## src/rtl/wash_seq.sv

```systemverilog
// wash_seq: washing-machine program sequencer.
//
// Flow: IDLE -> SELECT -> FILL -> WASH -> DRAIN -> SPIN -> BILL -> IDLE.
// All phase timing is derived from an internal tick that fires every
// TICK_DIV clk cycles. The tick counter restarts on every state entry.
//
// Optional feature macro: WASH_SEQ_PAUSE_EN
//   defined   : confirm in FILL/WASH/DRAIN/SPIN toggles a pause flag that
//               freezes the tick counter and remain; st_light[7] shows it.
//   undefined : confirm is ignored in the run phases; st_light[7] stays 0.
//
// Ports:
//   clk, rst          clock; synchronous active-high reset
//   start             pulse, IDLE -> SELECT
//   confirm           pulse, accept selection (SELECT) / finish billing (BILL)
//   up, down          pulses, step the program index in SELECT
//   balance           inserted credit, sampled on an accepted confirm
//   wash_time, price  per-program tables, program k at [k*W +: W]
//   fine              overtime fine added every FINE_T ticks in BILL
//   state, mode       current state code and selected program
//   remain            seconds left in WASH/SPIN, 0 elsewhere
//   wt_light          thermometer water-level bar
//   st_light          one-hot state lights (bit 7 = paused)
//   charge, change    amount owed and change due, BILL only
//   reject            1-cycle pulse on insufficient credit
//   buzzer            level, high throughout BILL
// WT_LEVELS must be at least 2.
module wash_seq #(
  parameter int NUM_MODES = 4,
  parameter int TICK_DIV  = 100_000_000,
  parameter int TIME_W    = 8,
  parameter int PRICE_W   = 12,
  parameter int WT_LEVELS = 8,
  parameter int SPIN_T    = 5,
  parameter int FINE_T    = 10,
  localparam int MW = (NUM_MODES > 1) ? $clog2(NUM_MODES) : 1
) (
  input  logic                           clk,
  input  logic                           rst,
  input  logic                           start,
  input  logic                           confirm,
  input  logic                           up,
  input  logic                           down,
  input  logic [PRICE_W-1:0]             balance,
  input  logic [NUM_MODES*TIME_W-1:0]    wash_time,
  input  logic [NUM_MODES*PRICE_W-1:0]   price,
  input  logic [PRICE_W-1:0]             fine,
  output logic [2:0]                     state,
  output logic [MW-1:0]                  mode,
  output logic [TIME_W-1:0]              remain,
  output logic [WT_LEVELS-1:0]           wt_light,
  output logic [7:0]                     st_light,
  output logic [PRICE_W-1:0]             charge,
  output logic [PRICE_W-1:0]             change,
  output logic                           reject,
  output logic                           buzzer
);

  localparam int TCW = (TICK_DIV > 1) ? $clog2(TICK_DIV) : 1;
  localparam int FCW = (FINE_T > 1) ? $clog2(FINE_T) : 1;
  localparam logic [TCW-1:0]    TC_LAST   = TCW'(TICK_DIV - 1);
  localparam logic [FCW-1:0]    FC_LAST   = FCW'(FINE_T - 1);
  localparam logic [MW-1:0]     MODE_LAST = MW'(NUM_MODES - 1);
  localparam logic [TIME_W-1:0] SPIN_LD   = TIME_W'(SPIN_T);

  typedef enum logic [2:0] {
    S_IDLE   = 3'd0,
    S_SELECT = 3'd1,
    S_FILL   = 3'd2,
    S_WASH   = 3'd3,
    S_DRAIN  = 3'd4,
    S_SPIN   = 3'd5,
    S_BILL   = 3'd6
  } state_t;

  state_t               st;
  logic [6:0]           st_lo;
  logic [TCW-1:0]       tcnt;
  logic [FCW-1:0]       fcnt;
  logic [PRICE_W-1:0]   bal_q, price_q;
  logic [TIME_W-1:0]    wtime_q;
  logic                 paused;
  logic                 counting, tick, run_done, fine_due;
  logic [PRICE_W-1:0]   sel_price, charge_nxt;
  logic [TIME_W-1:0]    sel_wtime;
  logic [PRICE_W:0]     charge_sum;

  assign state    = st;
  assign st_light = {paused, st_lo};

  assign sel_price = price[int'(mode)*PRICE_W +: PRICE_W];
  assign sel_wtime = wash_time[int'(mode)*TIME_W +: TIME_W];

  assign counting = (st != S_IDLE) && (st != S_SELECT);
  assign tick     = counting && !paused && (tcnt == TC_LAST);

  // WASH/SPIN finish: either loaded with 0, or the tick that takes remain 1->0.
  assign run_done = (remain == '0) || (tick && remain == TIME_W'(1));

  // Overtime fine, saturating at all ones.
  assign fine_due   = tick && (fcnt == FC_LAST);
  assign charge_sum = {1'b0, charge} + {1'b0, fine};
  assign charge_nxt = !fine_due ? charge :
                      charge_sum[PRICE_W] ? '1 : charge_sum[PRICE_W-1:0];

  function automatic logic [PRICE_W-1:0] sub_clamp(input logic [PRICE_W-1:0] a,
                                                   input logic [PRICE_W-1:0] b);
    return (a >= b) ? a - b : '0;
  endfunction

`ifdef WASH_SEQ_PAUSE_EN
  logic in_run;
  assign in_run = (st == S_FILL) || (st == S_WASH) || (st == S_DRAIN) || (st == S_SPIN);

  always_ff @(posedge clk) begin
    if (rst)                        paused <= 1'b0;
    else if (st == S_SPIN && run_done) paused <= 1'b0;  // entering BILL
    else if (in_run && confirm)     paused <= ~paused;
  end
`else
  assign paused = 1'b0;
`endif

  always_ff @(posedge clk) begin
    if (rst) begin
      st       <= S_IDLE;
      st_lo    <= 7'd1;
      mode     <= '0;
      remain   <= '0;
      wt_light <= '0;
      charge   <= '0;
      change   <= '0;
      reject   <= 1'b0;
      buzzer   <= 1'b0;
      tcnt     <= '0;
      fcnt     <= '0;
      bal_q    <= '0;
      price_q  <= '0;
      wtime_q  <= '0;
    end else begin
      reject <= 1'b0;
      // Free-running tick counter; every transition below overrides it to 0.
      if (tick)                     tcnt <= '0;
      else if (counting && !paused) tcnt <= tcnt + 1'b1;

      case (st)
        S_IDLE: begin
          if (start) begin
            st    <= S_SELECT;
            st_lo <= 7'd2;
            mode  <= '0;
          end
        end

        S_SELECT: begin
          if (confirm) begin
            if (balance >= sel_price) begin
              st      <= S_FILL;
              st_lo   <= 7'd4;
              bal_q   <= balance;
              price_q <= sel_price;
              wtime_q <= sel_wtime;
              tcnt    <= '0;
            end else begin
              reject <= 1'b1;
            end
          end else if (up && !down) begin
            mode <= (mode == MODE_LAST) ? '0 : mode + 1'b1;
          end else if (down && !up) begin
            mode <= (mode == '0) ? MODE_LAST : mode - 1'b1;
          end
        end

        S_FILL: begin
          if (tick) begin
            wt_light <= {wt_light[WT_LEVELS-2:0], 1'b1};
            if (wt_light[WT_LEVELS-2:0] == '1) begin
              st     <= S_WASH;
              st_lo  <= 7'd8;
              remain <= wtime_q;
              tcnt   <= '0;
            end
          end
        end

        S_WASH: begin
          if (run_done) begin
            st     <= S_DRAIN;
            st_lo  <= 7'd16;
            remain <= '0;
            tcnt   <= '0;
          end else if (tick) begin
            remain <= remain - 1'b1;
          end
        end

        S_DRAIN: begin
          if (tick) begin
            wt_light <= {1'b0, wt_light[WT_LEVELS-1:1]};
            if (wt_light[WT_LEVELS-1:1] == '0) begin
              st     <= S_SPIN;
              st_lo  <= 7'd32;
              remain <= SPIN_LD;
              tcnt   <= '0;
            end
          end
        end

        S_SPIN: begin
          if (run_done) begin
            st     <= S_BILL;
            st_lo  <= 7'd64;
            remain <= '0;
            charge <= price_q;
            change <= sub_clamp(bal_q, price_q);
            buzzer <= 1'b1;
            fcnt   <= '0;
            tcnt   <= '0;
          end else if (tick) begin
            remain <= remain - 1'b1;
          end
        end

        S_BILL: begin
          // confirm takes priority over a fine landing in the same cycle
          if (confirm) begin
            st     <= S_IDLE;
            st_lo  <= 7'd1;
            mode   <= '0;
            charge <= '0;
            change <= '0;
            buzzer <= 1'b0;
            fcnt   <= '0;
            tcnt   <= '0;
          end else if (tick) begin
            fcnt   <= fine_due ? '0 : fcnt + 1'b1;
            charge <= charge_nxt;
            change <= sub_clamp(bal_q, charge_nxt);
          end
        end

        default: begin
          st    <= S_IDLE;
          st_lo <= 7'd1;
        end
      endcase
    end
  end

endmodule

```

## config.mk

```make
export PLATFORM = ihp-sg13g2
export DESIGN_NAME = wash_seq
export DESIGN_NICKNAME = d
export VERILOG_FILES = /design/src/rtl/wash_seq.sv
export SDC_FILE = /design/constraint.sdc
export NUM_CORES = 1
export LEC_CHECK = 0
export BUFFER_PORTS_ARGS = -buffer_cell sg13g2_buf_2
export CORE_MARGIN = 20
export CORE_UTILIZATION = 55
export CTS_CLUSTER_DIAMETER = 200
export DETAILED_ROUTE_END_ITERATION = 8
export PLACE_DENSITY_LB_ADDON = 0.2
export SYNTH_ARGS = -nofsm -noshare
export SYNTH_HDL_FRONTEND = slang
export SYNTH_SLANG_ARGS = --single-unit
```

## constraint.sdc

```tcl
create_clock -name clk -period 4.8 [get_ports clk]
set_input_delay 0.24 -clock clk [delete_from_list [all_inputs] [get_ports clk]]
set_output_delay 0.24 -clock clk [all_outputs]
set_load 0.01 [all_outputs]
```

==> results of run 1 <==
[sequential cells by signal (all words and copies together), names as in the netlist, 8 cells and up]
| signal | count |
|---|---|
| tcnt | 27 |
| bal_q | 12 |
| change | 12 |
| charge | 12 |
| price_q | 12 |
| remain | 8 |
| wt_light | 8 |
| wtime_q | 8 |
[routing by layer]
layer	vias to the layer above	track usage, %	wire (um)	share of wire (%)
Metal5	-	0.0311	46	0.13
Metal4	8	0.0198	970	2.7
Metal3	210	18.2	17100	48
Metal2	4018	25.2	17700	49
Metal1	4651	-	-	-
[cell families after synthesis]
family                 share of synthesized area [%]
AO/OA/AOI/OAI                                   17.6
buffers and inverters                           7.44
XOR/XNOR                                        5.91
AND/OR/NAND/NOR                                 26.9
flip-flops                                      35.3
other                                         0.0895
multiplexers                                    6.71
[worst max-delay path: cells and delay by family (launching register included)]
kind                   cells  cell delay, ps
AOI/OAI and AO/OA         12            2650
and+or+nand+nor            2             210
DFF                        1             240
buffers and inverters      1             220
[area by class of cell]
type                       instances  area share [%]
multi-input combinational        885            47.0
tie                              118            4.34
sequential                       117            29.0
clock buffer                      49            7.62
clock inverter                    11           0.303
timing repair buffer             231            9.99
inverter                          62            1.72
[path summary, 6_finish.rpt]
| check | start | slack, ps | cells after the start | end |
|---|---|---|---|---|
| worst min register to register | buzzer | 300 | 2 | buzzer |
| worst max register to register | charge[1] | 1370 | 15 | change[5] |
| worst min-delay path | rst | 50 | 2 | wtime_q[6] |
| worst max-delay path | charge[1] | 1370 | 15 | change[5] |
[stage by stage]
| step | setup slack, ps | util, % | instances | cell area [um2] |
|---|---|---|---|---|
| after floorplan | 2140 | - | 1283 | 17100 |
| after global placement | 1610 | 63.8 | 1413 | 18200 |
| after detailed placement | 1450 | 63.8 | 1413 | 18200 |
| after CTS | 1430 | 69.2 | 1473 | 19700 |
| after global routing | 1090 | 69.2 | 1473 | 19700 |
| final | 1370 | 69.2 | 1473 | 19700 |
[cells in the mapped netlist (all sizes together), types with 28 or more instances]
cell,instances,area (um2)
a21oi,102,942
nor3,68,646
nor2,127,922
and2,32,292
nand2b,28,254
a221oi,30,435
nand3,31,281
inv,62,339
buf,101,867
dfrbpq,117,5730
xnor2,46,668
o21ai,114,1030
nand2,108,787
[power groups by stage]
| stage | registers, mW | clock network, mW | logic [mW] |
|---|---|---|---|
| after floorplan | 1.44 | 0 | 0.496 |
| after detailed placement | 1.46 | 0 | 0.630 |
| after global routing | 1.45 | 1.46 | 0.710 |
| final | 1.45 | 1.39 | 0.646 |
| after global placement | 1.46 | 0 | 0.624 |
| after CTS | 1.45 | 1.40 | 0.637 |
==> reports/results.ini, run 1 <==
[placement]
placement.io_buffers = 163
dp_hpwl_um = 28500
finalWeightedCongestion = 0.627

[grt]
via_count_of_the_first_global_routing_pass = 8908
antenna_found_initial = 0
grt_start_max_net_pins = 17
global_route_wire_length_before_repair_um = 56600
grt-ovfl-total = 0
grt_usage_pct = 10.7

[sta]
period_share_pct = 71.5
transition_time_at_the_pin_with_the_least_slew_margin_ps = 546
final-setup-viol-count = 0
hold_viol_final = 0
period_minus_slack_ps = 3430
pins_over_their_fanout_limit = 1
final_worst_hold_slack_ps = 51.2
max_slew_margin_pct = 78.2
maxClockFrequency_mhz = 291
setup-tns-final_ps = 0
fin_skew_ps = 18.2
rsz_0062_raised_after_global_routing = no
report.final.slew_viol_count = 0

[power]
clkPwrFrac_pct = 39.9
proportion_of_power_drawn_by_combinational_gates_pct = 18.5
p_per_area_mw_per_mm2 = 177
internal-power_mw = 2.67
p_leak_nw = 660
max-vdd-ir-drop_uv = 4430
pwr-share-seq_pct = 41.6
power.switching_uw = 812
netSwitchingFraction_pct = 23.3
total_power_mw = 3.49

[cts]
cts_buffers = 49
tritoncts = done
ctsHtreeMaxLevel = 5
cts.root.buffer_cell = buf_8
clock-sinks = 117
clk_pin_slew_worst_paths_ps = 20
clockBufferDepth = 3
ctsResizeCount = 0
clk_latency_ps = 380
holdBufCountCts = 0
post_cts.repair.setup_buffers = 0

[floorplan]
die-height_um = 212
tapcell.inserted = 0
dieArea_mm2 = 0.0448
boundaryPins = 165
dieWidth_um = 212
start_util_pct = 56.9
fp-row-count = 44
core_mm2 = 0.0285

[yosys]
synthDistinctLibCells = 39
synth_seq_area_share_pct = 35.3
synthCells = 1167
ys_ff_latch = 117
ys_dominant_reg_cell = dfrbpq_1
mean_syn_cell_area_um2 = 13.9
synth-warning-count = 1
netlist_area_pre_place_mm2 = 0.0162

[finish]
layout.filler_cells = 1408
insertedDiodeCount = 0
area_growth_syn_to_layout_pct = 21.6
fin_nets = 1574
area_of_combinational_cells_with_multiple_inputs_mm2 = 0.00927
most-common-layout-cells = buf_2 (163), nor2_1 (127), dfrbpq_1 (117), tiehi (117), o21ai_1 (114)
register_area_mm2 = 0.00573
layout-drive-gt1-share_pct = 15.5
final_common_cell = buf_2

[routing]
postRouteAntennaNets = 0
routed_wirelength_um = 35800
number_of_drc_markers_after_the_initial_detailed_route_iteration = 486
drt-pass1-iter-count = 5
avgViaCountPerCell = 6.03
route.detailed.wl_per_inst_um = 24.3
drc_errors_left = 0
routed-via-count = 8887

[worst_setup_path]
crit_chain = a22oi_1, o21ai_1, a221oi_1, a21oi_1, a221oi_1, a21o_1, nor2_1, a221oi_1, a221oi_1, o21ai_1, nor3_2, o21ai_1, buf_1, o21ai_1, a21oi_1
critical_path_peak_fanout = 8
critPathMaxStageDelay_ps = 350
critical_path.slowest_cell = a221oi_1
endpoint_kind = flip-flop
crit_type = flip-flop to flip-flop
worst-endpoint-arrival_ps = 3670
setup.worst_path.start_class = flip-flop
critPathRequiredTime_ps = 5040

[run]
cap_violations = 0

[outcome]
failed_checks = fanout limit
result_of_the_run = finished, violations left

[worst_hold_path]
worstHoldPathType = primary input to flip-flop

Power figures use the tool's default switching activity.
==> run 2, diff against run 1 <==
Clock period 4.8 ns to 3.3 ns, I/O delays scaled along.
==> run 2 against run 1 <==
Against the previous run: the run still ends with fanout limit unresolved; sequential cell count unchanged; hold slack better by 14 ps; clock-buffer cell count unchanged; via count up 0.65%; die area unchanged; critical path type unchanged; largest power group unchanged; highest routed layer unchanged.
==> reports/results.ini, run 2 (same netlist as run 1, synthesis figures left out) <==
[sta]
hold_viol_final = 0
report.final.slew_viol_count = 0
max_slew_margin_pct = 74.5
rsz_0062_raised_after_global_routing = no
fin_skew_ps = 13.3
setup-tns-final_ps = 0
final_worst_hold_slack_ps = 65.6
transition_time_at_the_pin_with_the_least_slew_margin_ps = 639
period_minus_slack_ps = 3020
maxClockFrequency_mhz = 331
final-setup-viol-count = 0
period_share_pct = 91.6
pins_over_their_fanout_limit = 1
worst_slack_ps = 277

[worst_setup_path]
setup.worst_path.start_class = flip-flop
crit_chain = or2_1, and2_2, a221oi_1, a21o_2, a21oi_2, buf_1, nor4_2, nor2_1, a221oi_1, a221oi_1, o21ai_1, nor3_2, o21ai_1, buf_1, o21ai_1, a21oi_2
critPathRequiredTime_ps = 3540
crit_type = flip-flop to flip-flop
critical_path.slowest_cell = a221oi_1
endpoint_kind = flip-flop
critical_path_peak_fanout = 8
worst-endpoint-arrival_ps = 3260
critPathMaxStageDelay_ps = 290

[placement]
placedCellCount = 1423
finalWeightedCongestion = 0.623
pre_cts_slack_ps = 192
placement.io_buffers = 163
dp_hpwl_um = 28900

[floorplan]
tapcell.inserted = 0
dieWidth_um = 212
fp-row-count = 44
boundaryPins = 165
start_util_pct = 56.9
dieArea_mm2 = 0.0448
die-height_um = 212
core_mm2 = 0.0285

[grt]
grt-ovfl-total = 0
antenna_found_initial = 0
grt_usage_pct = 10.8
grt_start_max_net_pins = 17
via_count_of_the_first_global_routing_pass = 8843
global_route_wire_length_before_repair_um = 57000

[power]
max-vdd-ir-drop_uv = 6670
power.switching_mw = 1.20
p_per_area_mw_per_mm2 = 255
netSwitchingFraction_pct = 23.5
p_leak_nw = 652
clkPwrFrac_pct = 39.7
pwr-share-seq_pct = 41.4
internal-power_mw = 3.90
total_power_mw = 5.10
proportion_of_power_drawn_by_combinational_gates_pct = 18.9

[finish]
layout.filler_cells = 1392
most-common-layout-cells = buf_2 (166), nor2_1 (127), dfrbpq_1 (117), tiehi (117), o21ai_1 (114)
final_common_cell = buf_2
final_cell_count_no_fill = 1498
fin_nets = 1599
register_area_mm2 = 0.00573
layout-drive-gt1-share_pct = 15.4
area_of_combinational_cells_with_multiple_inputs_mm2 = 0.00927
registers.top_by_ff_count = tcnt
insertedDiodeCount = 0
largest_register_ffs = 27
area_growth_syn_to_layout_pct = 23.2

[routing]
postRouteAntennaNets = 0
route.detailed.wl_per_inst_um = 24.2
avgViaCountPerCell = 5.97
number_of_drc_markers_after_the_initial_detailed_route_iteration = 508
drt-pass1-iter-count = 5
drc_errors_left = 0
routed_wirelength_um = 36300
routed-via-count = 8945

[cts]
cts.root.buffer_cell = buf_8
tritoncts = done
clk_latency_ps = 370
clockBufferDepth = 3
clk_pin_slew_worst_paths_ps = 20
ctsResizeCount = 0
cts_buffers = 49
clock-sinks = 117
ctsHtreeMaxLevel = 5

[outcome]
failed_checks = fanout limit
result_of_the_run = finished, violations left

[worst_hold_path]
worstHoldPathType = primary input to flip-flop

[run]
cap_violations = 0

[run 2: cell types whose count changed in the layout (fill, tap and decap cells not counted), sizes merged]
cell	previous run	this run
dlygate4sd3	0	7
buf	280	298
[run 2: area by class of cell]
type                            count  share of cell area, %
Inverter                           62                   1.70
Clock inverter                     11                  0.300
Multi-Input combinational cell    885                   46.4
Timing Repair Buffer              256                   11.1
Tie cell                          118                   4.29
Clock buffer                       49                   7.53
Sequential cell                   117                   28.7
[run 2: critical path, delay by kind of cell, from the launching register on]
family | cells | cell delay, ps
AOI/OAI and AO/OA | 9 | 1600
buffers and inverters | 2 | 330
and+or+nand+nor | 5 | 720
DFF | 1 | 240
[run 2: routing by layer]
layer	wire, um	vias up	global-route usage, %
Metal2	18000	3966	26.1
Metal3	16900	271	18.0
Metal1	-	4703	-
Metal4	1420	5	0.0297
Metal5	30	-	0
[run 2: metrics by stage]
| step | utilization (%) | instance area [um2] |
|---|---|---|
| after floorplan | - | 17100 |
| after global placement | 64.0 | 18200 |
| after detailed placement | 64.0 | 18200 |
| after CTS | 69.9 | 19900 |
| after global routing | 70.1 | 20000 |
| final | 70.1 | 20000 |
[run 2: worst paths after layout]
kind | from | slack, ps | end | cells past startpoint
setup / recovery | charge[2] | 280 | change[6] | 16
hold / removal | balance[11] | 70 | bal_q[11] | 4
setup reg to reg | charge[2] | 280 | change[6] | 16
hold reg to reg | st_lo[2] | 290 | st_lo[2] | 2
[run 2: timing repair]
item	4_1_cts	5_1_grt
endpoints found under the setup margin	0	11
endpoints found under the hold margin	7	0
setup buffers	0	8
hold buffers	7	0
[run 2: power groups by stage]
stage | logic, mW | registers [mW] | clock network (mW)
after floorplan | 0.722 | 2.09 | 0
after global placement | 0.912 | 2.12 | 0
after detailed placement | 0.929 | 2.12 | 0
after CTS | 0.942 | 2.11 | 2.04
after global routing | 1.05 | 2.12 | 2.12
final | 0.967 | 2.11 | 2.03
==> run 3, diff against run 2 <==
Settings changed: CORE_MARGIN 20 to not set.
==> run 3 against run 2 <==
Against the previous run: the run still ends with fanout limit unresolved; first-iteration DRC count down 3.9%; wire length down 1.5%; clock power about the same; register-to-register slack worse by 50 ps; maximum frequency down 1.6%; combinational power down 2%; global-route usage up 0.36 points; sequential cell count unchanged; clock-buffer cell count unchanged; critical path depth up 1.
==> reports/results.ini, run 3 (same netlist as run 1, synthesis figures left out) <==
[finish]
most-common-layout-cells = buf_2 (167), nor2_1 (127), dfrbpq_1 (117), tiehi (117), o21ai_1 (114)
area_growth_syn_to_layout_pct = 23.0
fin_nets = 1596
layout.filler_cells = 1468
insertedDiodeCount = 0
registers.top_by_ff_count = tcnt
largest_register_ffs = 27
final_common_cell = buf_2
layout-drive-gt1-share_pct = 15.6
post-route-cell-area_mm2 = 0.0200

[worst_setup_path]
rr_endpoint = change[4]
timing.critical_path.mode_cell = o21ai_1
crit_chain = a22oi_1, o21ai_1, buf_2, a221oi_1, a21oi_1, a221oi_1, buf_1, a221oi_1, o21ai_1, xnor2_1, nand3_1, nor3_2, nor3_2, o21ai_1, buf_1, o21ai_1, a21oi_1
worst_path_dominant_cell_family = compound AO/OA/AOI/OAI gates
critical_path_peak_fanout = 8
setup.worst_path.start = charge[1]
setup.worst_path.start_class = flip-flop
worst-endpoint-arrival_ps = 3310
worst-path-stages = 17
critical_path.slowest_cell = a221oi_1
path_buf_inv = 3
critPathMaxStageDelay_ps = 280
critPathRequiredTime_ps = 3540
endpoint_kind = flip-flop
timing.rr.start = charge[1]
setup.worst_path.end = change[4]
worst_r2r_path_depth = 17
crit_type = flip-flop to flip-flop
worst_case_register_to_register_setup_slack_ps = 230

[power]
p_leak_nw = 686
total_power_mw = 5.09
p_per_area_mw_per_mm2 = 255
max-vdd-ir-drop_uv = 23500

[cts]
cts.root.buffer_cell = buf_8
clock-sinks = 117
ctsHtreeMaxLevel = 5
clk_pin_slew_worst_paths_ps = 20
clk_latency_ps = 370
tritoncts = done
clockBufferDepth = 3
cts_buffers = 49

[routing]
number_of_drc_markers_after_the_initial_detailed_route_iteration = 488
routed_wirelength_um = 35700
drc_errors_left = 0
routed-via-count = 8966
drt-pass1-iter-count = 5
route.detailed.wl_per_inst_um = 23.9
avgViaCountPerCell = 6.00
postRouteAntennaNets = 0

[grt]
antenna_found_initial = 0
grt_usage_pct = 11.2
via_count_of_the_first_global_routing_pass = 9000
grt_start_max_net_pins = 17
grt-ovfl-total = 0
global_route_wire_length_before_repair_um = 56400

[outcome]
result_of_the_run = finished, violations left
failed_checks = fanout limit

[placement]
placement.io_buffers = 163
place_area_mm2 = 0.0182
finalWeightedCongestion = 0.595
dp_hpwl_um = 28300

[floorplan]
core_mm2 = 0.0291
boundaryPins = 165
tapcell.inserted = 0
dieArea_mm2 = 0.0427
fp-row-count = 45
start_util_pct = 55.7
die-height_um = 207
dieWidth_um = 207

[sta]
max_slew_margin_pct = 84.9
fin_skew_ps = 9.59
period_minus_slack_ps = 3070
report.final.slew_viol_count = 0
setup-tns-final_ps = 0
pins_over_their_fanout_limit = 1
rsz_0062_raised_after_global_routing = no
final-setup-viol-count = 0
period_share_pct = 93.1
maxClockFrequency_mhz = 325
transition_time_at_the_pin_with_the_least_slew_margin_ps = 380
hold_viol_final = 0

[worst_hold_path]
worstHoldPathType = primary input to flip-flop

[run]
cap_violations = 0

run 3: layer usage:
metal	wire (um)	share of wire [%]	track usage, %	up-vias
Metal5	0	0	0	-
Metal4	1470	4.1	0.260	0
Metal3	16500	46	18.5	246
Metal2	17700	50	26.7	4012
Metal1	-	-	-	4708
run 3: cell type report:
| class | instances | area, um2 | area share [%] |
|---|---|---|---|
| inverter | 62 | 339 | 1.70 |
| clock inverter | 11 | 59.9 | 0.300 |
| sequential | 117 | 5730 | 28.7 |
| clock buffer | 49 | 1500 | 7.53 |
| multi-input combinational | 885 | 9280 | 46.5 |
| tie | 118 | 856 | 4.29 |
| timing repair buffer | 253 | 2190 | 11.0 |
run 3: where the power goes:
part	switching (mW)	internal [mW]
logic	0.537	0.410
registers	0.0661	2.04
clock network	0.585	1.44
total	1.19	3.90
run 3: repair_timing:
action                                  in CTS  in global routing
endpoints found under the setup margin       0                 11
hold buffers                                 6                  0
gates resized for setup                      0                  2
setup buffers                                0                  7
hold endpoints to repair                     6                  0
run 3: metrics by stage:
step                utilization [%]  hold WS [ps]  instances  setup slack (ps)
finish                         68.5          61.7       1495               227
global route                   68.5          36.2       1495              5.68
CTS                            68.3          33.2       1488               118
detailed placement             62.6           298       1422               148
global placement               62.6           287       1422               293
floorplan                         -           271       1283               639
run 3: how the worst min path moves through the flow:
stage	slack (ps)	depth (start not counted)	to	start
5_1_grt	40	4	bal_q[0]	balance[0]
6_report	60	4	bal_q[11]	balance[11]
4_1_cts	30	4	bal_q[0]	balance[0]
3_3_place_gp	290	2	st_lo[2]	st_lo[2]
3_5_place_dp	300	2	buzzer	buzzer
2_1_floorplan	270	2	bal_q[10]	balance[10]
run 3: worst reg2reg max path: cells and delay by family (launching register included):
family	cells	stage delay (ps)
xor gates and xnor gates	1	280
AOI/OAI and AO/OA	10	1460
DFF	1	230
buffers and inverters	3	520
and+or+nand+nor	3	460
